$ cat src/rtl/alu_req_arbiter_if.sv
// rtl/alu_req_arbiter_if.sv - request/response/ALU bundle for alu_req_arbiter
// Optional err signals exist only when ALU_ARB_ILLEGAL_OP_EN is defined.
interface alu_req_arbiter_if #(
   parameter int WIDTH = 4
);
   logic             req0_valid;
   logic             req0_ready;
   logic [WIDTH-1:0] req0_a;
   logic [WIDTH-1:0] req0_b;
   logic [1:0]       req0_sel;
   logic             req1_valid;
   logic             req1_ready;
   logic [WIDTH-1:0] req1_a;
   logic [WIDTH-1:0] req1_b;
   logic [1:0]       req1_sel;

   logic             resp0_valid;
   logic             resp0_ready;
   logic [WIDTH-1:0] resp0_result;
   logic             resp1_valid;
   logic             resp1_ready;
   logic [WIDTH-1:0] resp1_result;
`ifdef ALU_ARB_ILLEGAL_OP_EN
   logic             resp0_err;
   logic             resp1_err;
`endif

   logic [WIDTH-1:0] alu_a;
   logic [WIDTH-1:0] alu_b;
   logic [1:0]       alu_sel;
   logic [WIDTH-1:0] alu_result;
   logic             busy;

   modport slave (
`ifdef ALU_ARB_ILLEGAL_OP_EN
      output resp0_err, resp1_err,
`endif
      input  req0_valid, req0_a, req0_b, req0_sel,
      input  req1_valid, req1_a, req1_b, req1_sel,
      output req0_ready, req1_ready,
      output resp0_valid, resp0_result, resp1_valid, resp1_result,
      input  resp0_ready, resp1_ready,
      output alu_a, alu_b, alu_sel, busy,
      input  alu_result
   );

   modport master (
`ifdef ALU_ARB_ILLEGAL_OP_EN
      input  resp0_err, resp1_err,
`endif
      output req0_valid, req0_a, req0_b, req0_sel,
      output req1_valid, req1_a, req1_b, req1_sel,
      input  req0_ready, req1_ready,
      input  resp0_valid, resp0_result, resp1_valid, resp1_result,
      output resp0_ready, resp1_ready,
      input  alu_a, alu_b, alu_sel, busy,
      output alu_result
   );
endinterface

$ cat src/rtl/alu_req_arbiter.sv
// rtl/alu_req_arbiter.sv - round-robin front end sharing one ALU between two requesters
// ALU_ARB_ILLEGAL_OP_EN: sel=11 bypasses the ALU and returns result 0 with an err flag.
module alu_req_arbiter #(
   parameter int WIDTH = 4
) (
   input  logic             clk,
   input  logic             rst_n,
   alu_req_arbiter_if.slave bus
);
   typedef enum logic [1:0] {
      S_IDLE = 2'd0,
      S_EXEC = 2'd1,
      S_RESP = 2'd2
   } state_t;

   state_t           state_q, state_d;
   logic             grant_q, grant_d;
   logic             last_grant_q, last_grant_d;
   logic [WIDTH-1:0] result_q, result_d;
   logic [WIDTH-1:0] alu_a_q, alu_a_d;
   logic [WIDTH-1:0] alu_b_q, alu_b_d;
   logic [1:0]       alu_sel_q, alu_sel_d;
`ifdef ALU_ARB_ILLEGAL_OP_EN
   logic             err_q, err_d;
`endif

   logic             winner;
   logic             accept;
   logic             illegal;
   logic             resp_take;
   logic [WIDTH-1:0] win_a;
   logic [WIDTH-1:0] win_b;
   logic [1:0]       win_sel;

   // A lone request always wins; on contention the one that did not go last wins.
   always_comb begin
      winner = bus.req1_valid;
      if (bus.req0_valid && bus.req1_valid) begin
         winner = ~last_grant_q;
      end
      win_a   = winner ? bus.req1_a   : bus.req0_a;
      win_b   = winner ? bus.req1_b   : bus.req0_b;
      win_sel = winner ? bus.req1_sel : bus.req0_sel;
   end

   assign accept    = rst_n && (state_q == S_IDLE) && (bus.req0_valid || bus.req1_valid);
   assign resp_take = (state_q == S_RESP) && (grant_q ? bus.resp1_ready : bus.resp0_ready);

`ifdef ALU_ARB_ILLEGAL_OP_EN
   assign illegal = (win_sel == 2'b11);
`else
   assign illegal = 1'b0;
`endif

   always_comb begin
      state_d      = state_q;
      grant_d      = grant_q;
      last_grant_d = last_grant_q;
      result_d     = result_q;
      alu_a_d      = alu_a_q;
      alu_b_d      = alu_b_q;
      alu_sel_d    = alu_sel_q;
`ifdef ALU_ARB_ILLEGAL_OP_EN
      err_d        = err_q;
`endif
      case (state_q)
         S_IDLE: begin
            if (accept) begin
               grant_d = winner;
               if (illegal) begin
                  // Never reaches the ALU, so the ALU-side registers keep the last issued op.
                  state_d  = S_RESP;
                  result_d = '0;
`ifdef ALU_ARB_ILLEGAL_OP_EN
                  err_d    = 1'b1;
`endif
               end else begin
                  state_d   = S_EXEC;
                  alu_a_d   = win_a;
                  alu_b_d   = win_b;
                  alu_sel_d = win_sel;
`ifdef ALU_ARB_ILLEGAL_OP_EN
                  err_d     = 1'b0;
`endif
               end
            end
         end
         S_EXEC: begin
            result_d = bus.alu_result;
            state_d  = S_RESP;
         end
         S_RESP: begin
            if (resp_take) begin
               last_grant_d = grant_q;
               state_d      = S_IDLE;
            end
         end
         default: begin
            state_d = S_IDLE;
         end
      endcase
   end

   always_ff @(posedge clk or negedge rst_n) begin
      if (!rst_n) begin
         state_q      <= S_IDLE;
         grant_q      <= 1'b0;
         last_grant_q <= 1'b1;
         result_q     <= '0;
         alu_a_q      <= '0;
         alu_b_q      <= '0;
         alu_sel_q    <= 2'b00;
`ifdef ALU_ARB_ILLEGAL_OP_EN
         err_q        <= 1'b0;
`endif
      end else begin
         state_q      <= state_d;
         grant_q      <= grant_d;
         last_grant_q <= last_grant_d;
         result_q     <= result_d;
         alu_a_q      <= alu_a_d;
         alu_b_q      <= alu_b_d;
         alu_sel_q    <= alu_sel_d;
`ifdef ALU_ARB_ILLEGAL_OP_EN
         err_q        <= err_d;
`endif
      end
   end

   // Response outputs derive from the async-reset state, so they drop the moment rst_n falls.
   assign bus.req0_ready   = accept && !winner;
   assign bus.req1_ready   = accept && winner;
   assign bus.resp0_valid  = (state_q == S_RESP) && !grant_q;
   assign bus.resp1_valid  = (state_q == S_RESP) && grant_q;
   assign bus.resp0_result = bus.resp0_valid ? result_q : '0;
   assign bus.resp1_result = bus.resp1_valid ? result_q : '0;
`ifdef ALU_ARB_ILLEGAL_OP_EN
   assign bus.resp0_err    = bus.resp0_valid && err_q;
   assign bus.resp1_err    = bus.resp1_valid && err_q;
`endif
   assign bus.alu_a        = alu_a_q;
   assign bus.alu_b        = alu_b_q;
   assign bus.alu_sel      = alu_sel_q;
   assign bus.busy         = (state_q != S_IDLE);
endmodule

$ cat src/flat_wrapper.sv
// flat-port wrapper written by rule: the top's interface ports become plain ports
module alu_req_arbiter_flat 
#(
   parameter int WIDTH = 4
)
  (clk, rst_n, bus_req0_valid, bus_req0_a, bus_req0_b, bus_req0_sel, bus_req1_valid, bus_req1_a, bus_req1_b, bus_req1_sel, bus_req0_ready, bus_req1_ready, bus_resp0_valid, bus_resp0_result, bus_resp1_valid, bus_resp1_result, bus_resp0_ready, bus_resp1_ready, bus_alu_a, bus_alu_b, bus_alu_sel, bus_busy, bus_alu_result);
  alu_req_arbiter_if #(.WIDTH(WIDTH)) bus_i ();
  input  logic clk;
  input  logic rst_n;
  input wire logic [$bits(bus_i.req0_valid)-1:0] bus_req0_valid;
  input wire logic [$bits(bus_i.req0_a)-1:0] bus_req0_a;
  input wire logic [$bits(bus_i.req0_b)-1:0] bus_req0_b;
  input wire logic [$bits(bus_i.req0_sel)-1:0] bus_req0_sel;
  input wire logic [$bits(bus_i.req1_valid)-1:0] bus_req1_valid;
  input wire logic [$bits(bus_i.req1_a)-1:0] bus_req1_a;
  input wire logic [$bits(bus_i.req1_b)-1:0] bus_req1_b;
  input wire logic [$bits(bus_i.req1_sel)-1:0] bus_req1_sel;
  output wire logic [$bits(bus_i.req0_ready)-1:0] bus_req0_ready;
  output wire logic [$bits(bus_i.req1_ready)-1:0] bus_req1_ready;
  output wire logic [$bits(bus_i.resp0_valid)-1:0] bus_resp0_valid;
  output wire logic [$bits(bus_i.resp0_result)-1:0] bus_resp0_result;
  output wire logic [$bits(bus_i.resp1_valid)-1:0] bus_resp1_valid;
  output wire logic [$bits(bus_i.resp1_result)-1:0] bus_resp1_result;
  input wire logic [$bits(bus_i.resp0_ready)-1:0] bus_resp0_ready;
  input wire logic [$bits(bus_i.resp1_ready)-1:0] bus_resp1_ready;
  output wire logic [$bits(bus_i.alu_a)-1:0] bus_alu_a;
  output wire logic [$bits(bus_i.alu_b)-1:0] bus_alu_b;
  output wire logic [$bits(bus_i.alu_sel)-1:0] bus_alu_sel;
  output wire logic [$bits(bus_i.busy)-1:0] bus_busy;
  input wire logic [$bits(bus_i.alu_result)-1:0] bus_alu_result;
  assign bus_i.req0_valid = bus_req0_valid;
  assign bus_i.req0_a = bus_req0_a;
  assign bus_i.req0_b = bus_req0_b;
  assign bus_i.req0_sel = bus_req0_sel;
  assign bus_i.req1_valid = bus_req1_valid;
  assign bus_i.req1_a = bus_req1_a;
  assign bus_i.req1_b = bus_req1_b;
  assign bus_i.req1_sel = bus_req1_sel;
  assign bus_req0_ready = bus_i.req0_ready;
  assign bus_req1_ready = bus_i.req1_ready;
  assign bus_resp0_valid = bus_i.resp0_valid;
  assign bus_resp0_result = bus_i.resp0_result;
  assign bus_resp1_valid = bus_i.resp1_valid;
  assign bus_resp1_result = bus_i.resp1_result;
  assign bus_i.resp0_ready = bus_resp0_ready;
  assign bus_i.resp1_ready = bus_resp1_ready;
  assign bus_alu_a = bus_i.alu_a;
  assign bus_alu_b = bus_i.alu_b;
  assign bus_alu_sel = bus_i.alu_sel;
  assign bus_busy = bus_i.busy;
  assign bus_i.alu_result = bus_alu_result;
  alu_req_arbiter #(.WIDTH(WIDTH)) u_core (.clk(clk), .rst_n(rst_n), .bus(bus_i));
endmodule
$ cat config.mk
export PLATFORM = ihp-sg13g2
export DESIGN_NAME = alu_req_arbiter_flat
export DESIGN_NICKNAME = d
export VERILOG_FILES = /design/src/rtl/alu_req_arbiter_if.sv /design/src/rtl/alu_req_arbiter.sv /design/src/flat_wrapper.sv
export SDC_FILE = /design/constraint.sdc
export NUM_CORES = 1
export LEC_CHECK = 0
export BUFFER_PORTS_ARGS = -buffer_cell sg13g2_buf_4
export CELL_PAD_IN_SITES_DETAIL_PLACEMENT = 1
export CELL_PAD_IN_SITES_GLOBAL_PLACEMENT = 1
export CORE_MARGIN = 17
export CORE_UTILIZATION = 31
export DETAILED_ROUTE_END_ITERATION = 10
export PLACE_DENSITY = 0.72
export SLEW_MARGIN = 15
export SYNTH_ARGS = -nofsm -noshare
export SYNTH_HDL_FRONTEND = slang
export SYNTH_SLANG_ARGS = --single-unit
$ cat constraint.sdc
create_clock -name clk -period 0.9 [get_ports clk]
set_input_delay 0.27 -clock clk [delete_from_list [all_inputs] [get_ports clk]]
set_output_delay 0.27 -clock clk [all_outputs]
set_load 0.02 [all_outputs]
==> summary.md, run 1 <==
| Metric | Value |
|---|---|
| Run status | finished with violations |
| Violated checks | negative setup slack |
| Clock latency on the worst-skew pair | 0.18 ns |
| Min-delay worst type | primary input to register |
| TritonCTS clock tree | built |
| Final Hold Vio Count | 0 |
| Max Freq | 878 MHz |
| First drt pass iteration count | 4 |
| Critical Path RT | 0.63 ns |
| Max-slew violation count | 0 |
| Die W | 109 microns |
| Synth top area share | 0.507 |
| PortBufs | 52 |
| Vias | 1068 |
| RD Place Congestion | 0.541 |
| Grt total ovfl | 0 |
| Worst Clk Skew | 0.00519 ns |
| Most frequent cells in the layout | buf_4 (46), inv_1 (25), buf_8 (17), buf_1 (17), dfrbpq_1 (16) |
| Area of the die | 0.0119 sq mm |
| Syn_area_per_cell | 16.2 sq um |
| Core area | 0.00534 sq mm |
| Power density cells | 1300 mW/mm^2 |
| Placed inst area | 0.00271 sq mm |
| DR WL/cell | 28.2 microns |
| WL final | 5410 microns |
| Layout net count | 222 |
| Startpoint types | register |
| Synth area leader | dfrbpq_1 |
| Min Clock Period, post-route | 1.14 ns |
| Row cnt | 19 |
| DRC | 0 |
| CP Max Fanout | 5 |
| Vias in the first global route | 1155 |
| Pin count of the biggest net entering global routing | 9 |
| CP bufs+invs | 1 |
| Seq/Total Area, Yosys | 0.507 |
| Diode count | 0 |
| CP Capture Type | primary output |
| CTS Buf Count | 5 |
| Metal4 WL | 78 microns |
| Cells after DPL | 180 |
| Final Setup Violations | 25 |
| GRT Util Overall | 0.0654 |
| WL Metal3 | 2360 microns |
| Root Buffer | buf_4 |
| Total clock sinks | 18 |
| Yosys reg bits | 18 |
| Die height | 109 microns |
| Largest stage delay, worst path | 0.20 ns |
| Vias/cell | 5.56 |
| Power, Total | 4040 uW |
| Layout Utilization | 0.583 |
| Cell family with most CP delay | simple AND/OR/NAND/NOR gates |
| Dpl ws | -0.143 ns |
| Layout Cells excl Fill | 192 |
| CP max stage cell | dfrbpq_2 |
| Syn Nets | 137 |
| Share of cells above drive strength 1 | 0.484 |
| RSZ-0062 raised after global routing | true |
| Synth Cell Area | 0.00174 sq mm |
| Final worst slack | -0.239 ns |
| CTS Hold Buffers Added | 0 |
| Max-fanout violation count | 0 |
| Top post-synthesis cells by area | dfrbpq_1 (51%), a221oi_1 (8.4%), inv_1 (7.5%) |
| Yosys warnings | 1 |
| Max clock buf depth | 2 |
| Top sig layer | Metal4 |
| Syn-to-layout area delta | 79.3% |
| Slew @ Worst Pin | 0.276 ns |
| Post-route cell area | 0.00312 sq mm |
| TAP cells | 0 |
| Final ANT Viol Nets | 0 |
| Most common cell after layout, fill and taps aside | buf_4 |
| Final period util | 1.27 |
| Clock slew at reported path FFs | 0.04 ns |
| Leakage | 0.152 uW |
| Fillers | 347 |
| Half-perimeter wire length after placement | 4160 microns |
| Footprint of the multi-input gates | 787 sq um |
| Number of H-tree levels | 2 |
| Yosys cell types | 21 |
| Initial antenna violation count | 0 |
| Worst path cell trace | nor2b_2, nor2b_2, and2_2, buf_8 |
| Post-synth top flop | dfrbpq_1 |
| Starting Density | 0.325 |
| First-pass GRT wire length | 8520 microns |
| Initial DRC Count | 57 |
| Syn Inst Count | 107 |
| Crit path DAT | 0.87 ns |
| Critical path class | register to primary output |
| Critical Path Most Common Cell | nor2b_2 |
| MaxCap Viol Count | 0 |
| Metal2 Wirelength | 2970 microns |
| Worst R2R Setup Slack | -0.12 ns |
| I/O pin cnt | 53 |
| Register area | 885 sq um |
| VDD IR max | 7.09 mV |
| Slew headroom | 0.890 |
layer usage:
layer,global-route usage,up-vias
Metal3,0.0977,19
Metal4,0.00284,0
Metal1,-,548
Metal5,0,-
Metal2,0.172,501
synth_stat cells, types with 2 or more instances:
library cell and n:
buf_2 2, dfrbpq_1 18, inv_1 24, a21o_1 2, a221oi_1 10, nor4_1 10
nor2b_1 2, and2_1 10, mux2_1 4, o21ai_1 2, nand2b_1 12, buf_1 2
cells by family (layout without fill, tap and decap cells):
| kind of cell | count (synthesis) | in the layout | synth area share |
|---|---|---|---|
| muxes | 4 | 4 | 0.0418 |
| DFF | 18 | 18 | 0.507 |
| AOI/OAI and AO/OA | 15 | 15 | 0.114 |
| and+or+nand+nor | 41 | 41 | 0.235 |
| buffers and inverters | 29 | 114 | 0.102 |
sequential cells by signal, indices dropped and copies added, names as in the netlist:
| register | cells |
|---|---|
| u_core.state_q | 2 |
| u_core.result_q | 4 |
| u_core.bus.alu_b | 4 |
| u_core.grant_q | 1 |
| u_core.bus.alu_a | 4 |
| u_core.bus.alu_sel | 2 |
| u_core.last_grant_q | 1 |
final timing paths:
path | start | endpoint | depth (start not counted)
setup / recovery | u_core.state_q[1] | bus_resp0_result[2] | 4
hold / removal | bus_resp0_ready | u_core.last_grant_q | 3
setup reg to reg | u_core.state_q[1] | u_core.bus.alu_sel[0] | 6
hold reg to reg | u_core.bus.alu_a[0] | u_core.bus.alu_a[0] | 2
max in group asynchronous | rst_n | u_core.bus.alu_b[3] | 3
min in group asynchronous | rst_n | u_core.bus.alu_b[1] | 2
where the power goes:
group | switching (uW) | internal (uW)
clock | 186 | 211
sequential | 150 | 1580
combinational | 811 | 1100
through the flow:
step,hold slack (ns),setup TNS [ns]
finish,0.260,-3.62
global route,0.249,-5.22
CTS,0.257,-2.81
detailed placement,0.305,-1.57
global placement,0.300,-1.04
floorplan,0.283,-0.181
worst reg2reg max path, stage delays in order, from the launching register on:
cell,delay (ns)
dfrbpq_2,0.19
buf_1,0.08
nor2_2,0.08
nand3_1,0.12
buf_2,0.13
buf_8,0.09
a221oi_1,0.16
layout make-up:
cell class                      instances  share of cell area
Clock inverter                          2             0.00349
Inverter                               24              0.0425
Multi-Input combinational cell         60               0.253
Timing Repair Buffer                   83               0.394
Clock buffer                            5              0.0233
Sequential cell                        18               0.284
timing repair:
item,4_1_cts,5_1_grt
gates resized for setup,31,5
endpoints found under the setup margin,23,24
pin swaps,16,12
gates cloned,0,0
setup buffers,7,2
endpoints found under the hold margin,0,0
(Power assumes the default switching activity.)
==> run 2, diff against run 1 <==
ABC_AREA = 1   (was not set)
PLACE_DENSITY = 0.73   (was 0.72)
==> summary.md, run 2 <==
| Metric | Value |
|---|---|
| Synth area leader | dfrbpq_1 (unchanged) |
| Clock slew at reported path FFs | 0.04 ns (about the same) |
| Crit path DAT | 0.83 ns (was 0.87 ns) |
| I/O pin cnt | 53 (unchanged) |
| Max Freq | 913 MHz (was 878 MHz) |
| CP bufs+invs | 3 (was 1) |
| Pin count of the biggest net entering global routing | 9 (unchanged) |
| Top post-synthesis cells by area | dfrbpq_1 (48%), nand2_1 (15%), nand2_2 (11%) (was dfrbpq_1 (51%), a221oi_1 (8.4%), inv_1 (7.5%)) |
| Min Clock Period, post-route | 1.10 ns (was 1.14 ns) |
| CTS Buf Count | 5 (unchanged) |
| Cells after DPL | 205 (was 180) |
| Metal2 Wirelength | 2790 microns (was 2970 microns) |
| Critical Path Most Common Cell | inv_2 (was nor2b_2) |
| PortBufs | 52 (unchanged) |
| Yosys warnings | 1 (unchanged) |
| Layout Utilization | 0.593 (was 0.583) |
| Synth top area share | 0.480 (was 0.507) |
| Power, Total | 4120 uW (was 4040 uW) |
| Vias in the first global route | 1208 (was 1155) |
| Fin Hold WS | 0.259 ns (was 0.260 ns) |
| Violated checks | negative setup slack (unchanged) |
| Die height | 111 microns (was 109 microns) |
| Power density cells | 1270 mW/mm^2 (was 1300 mW/mm^2) |
| Metal4 WL | 42 microns (was 78 microns) |
| CTS Hold Buffers Added | 0 (unchanged) |
| Critical path class | register to primary output (unchanged) |
| Slew @ Worst Pin | 0.235 ns (was 0.276 ns) |
| Final ANT Viol Nets | 0 (unchanged) |
| Min-delay worst type | primary input to register (unchanged) |
| Share of cells above drive strength 1 | 0.565 (was 0.484) |
| VDD IR max | 10.2 mV (was 7.09 mV) |
| Synth top cells by count | nand2_1 (39), nand2_2 (19), dfrbpq_1 (18) (was inv_1 (24), dfrbpq_1 (18), nand2b_1 (12)) |
| First-pass GRT wire length | 8160 microns (was 8520 microns) |
| Area of the die | 0.0123 sq mm (was 0.0119 sq mm) |
| Critical Path RT | 0.63 ns (about the same) |
| Number of H-tree levels | 2 (unchanged) |
| MaxCap Viol Count | 0 (unchanged) |
| Worst Clk Skew | 0.00297 ns (was 0.00519 ns) |
| DR WL/cell | 23.4 microns (was 28.2 microns) |
| Run status | finished with violations (unchanged) |
| Yosys reg bits | 18 (unchanged) |
| Syn Inst Count | 131 (was 107) |
| Layout net count | 253 (was 222) |
| Syn-to-layout area delta | 77.0% (was 79.3%) |
| Initial antenna violation count | 0 (unchanged) |
| Synth Cell Area | 0.00184 sq mm (was 0.00174 sq mm) |
| Grt total ovfl | 0 (unchanged) |
| First drt pass iteration count | 4 (unchanged) |
| Vias/cell | 4.69 (was 5.56) |
| Max clock buf depth | 2 (unchanged) |
| CP Capture Type | primary output (unchanged) |
| CP max stage cell | dfrbpq_2 (unchanged) |
| Worst path cell trace | inv_2, nand2_2, nor3_2, inv_2, nor2_2, buf_8 (was nor2b_2, nor2b_2, and2_2, buf_8) |
| Slew headroom | 0.906 (was 0.890) |
| Max-fanout violation count | 0 (unchanged) |
| Startpoint types | register (unchanged) |
| Clock latency on the worst-skew pair | 0.18 ns (about the same) |
| RD Place Congestion | 0.561 (was 0.541) |
| WL final | 5210 microns (was 5410 microns) |
| WL Metal3 | 2380 microns (was 2360 microns) |
| DRC | 0 (unchanged) |
| CP Max Fanout | 3 (was 5) |
| Final period util | 1.22 (was 1.27) |
| Final Setup Violations | 16 (was 25) |
| Most frequent cells in the layout | buf_4 (46), nand2_2 (32), nand2_1 (26) (was buf_4 (46), inv_1 (25), buf_8 (17), buf_1 (17), dfrbpq_1 (16)) |
| Half-perimeter wire length after placement | 4270 microns (was 4160 microns) |
| Die W | 111 microns (was 109 microns) |
| Max-slew violation count | 0 (unchanged) |
| Post-synth top flop | dfrbpq_1 (unchanged) |
| Diode count | 0 (unchanged) |
| Largest stage delay, worst path | 0.19 ns (was 0.20 ns) |
| Most instantiated library cell after synthesis | nand2_1 (was inv_1) |
| Final worst slack | -0.196 ns (was -0.239 ns) |
| Layout Cells excl Fill | 223 (was 192) |
| GRT Util Overall | 0.0614 (was 0.0654) |
| TritonCTS clock tree | built (unchanged) |
| Cell family with most CP delay | simple AND/OR/NAND/NOR gates (unchanged) |
| Initial DRC Count | 63 (was 57) |
| Total clock sinks | 18 (unchanged) |
| Yosys cell types | 16 (was 21) |
| Syn_area_per_cell | 14.0 sq um (was 16.2 sq um) |
| Final Hold Vio Count | 0 (unchanged) |
| Core area | 0.00548 sq mm (was 0.00534 sq mm) |
| RSZ-0062 raised after global routing | true (unchanged) |
| Seq/Total Area, Yosys | 0.480 (was 0.507) |
| Most common cell after layout, fill and taps aside | buf_4 (unchanged) |
| Root Buffer | buf_4 (unchanged) |
| Row cnt | 19 (unchanged) |
| Post-route cell area | 0.00325 sq mm (was 0.00312 sq mm) |
| Vias | 1045 (was 1068) |
| Starting Density | 0.335 (was 0.325) |
| Syn Nets | 161 (was 137) |
| TAP cells | 0 (unchanged) |
| Placed inst area | 0.00275 sq mm (was 0.00271 sq mm) |
| Leakage | 0.150 uW (was 0.152 uW) |
run 2: final cells by class:
type | instances | area [sq um]
multi-input combinational | 94 | 884
timing repair buffer | 90 | 1300
sequential | 18 | 885
inverter | 14 | 102
clock buffer | 5 | 72.6
fill | 378 | 2230
clock inverter | 2 | 10.9
run 2: final timing paths:
path / from / depth (start not counted) / slack [ns] / end
min reg2reg: u_core.bus.alu_b[1] / 2 / 0.30 / u_core.bus.alu_b[1]
max in group asynchronous: rst_n / 3 / 0.20 / u_core.grant_q
max: u_core.state_q[1] / 6 / -0.20 / bus_req0_ready
min: bus_resp0_ready / 3 / 0.26 / u_core.last_grant_q
max reg2reg: u_core.state_q[1] / 11 / -0.15 / u_core.last_grant_q
min in group asynchronous: rst_n / 2 / 0.39 / u_core.bus.alu_a[0]
run 2: metal layers:
layer | share of wire | vias up | GRT usage
Metal5 | 0 | - | 0
Metal4 | 0.0081 | 0 | 0
Metal3 | 0.46 | 9 | 0.0971
Metal2 | 0.53 | 437 | 0.156
Metal1 | - | 599 | -
run 2: what timing repair did:
| action | in CTS | in global routing |
|---|---|---|
| gates resized for setup | 32 | 29 |
| setup buffers | 13 | 4 |
| endpoints found under the setup margin | 22 | 28 |
| pin swaps | 6 | 1 |
run 2: power breakdown:
group	total [uW]	switching [uW]	internal, uW
Combinational	2000	927	1070
Sequential	1730	134	1600
Clock	386	175	210
run 2: logic make-up (layout without fill, tap and decap cells):
kind of cell	after synthesis	count (layout)	share of synthesized area
and+or+nand+nor	87	87	0.399
buffers and inverters	19	111	0.0860
DFF	18	18	0.480
AOI/OAI and AO/OA	7	7	0.0346
run 2: tightest hold or removal path, cell delays in order:
cell and delay [ns]:
buf_4 0.06, nand2_1 0.04, o21ai_1 0.04
run 2: through the flow:
stage / TNS (ns) / worst slack [ns]
final: -2.07 / -0.196
after global placement: -1.21 / -0.123
after detailed placement: -1.69 / -0.161
after floorplan: -0.172 / -0.125
after global routing: -3.36 / -0.254
after CTS: -2.10 / -0.207
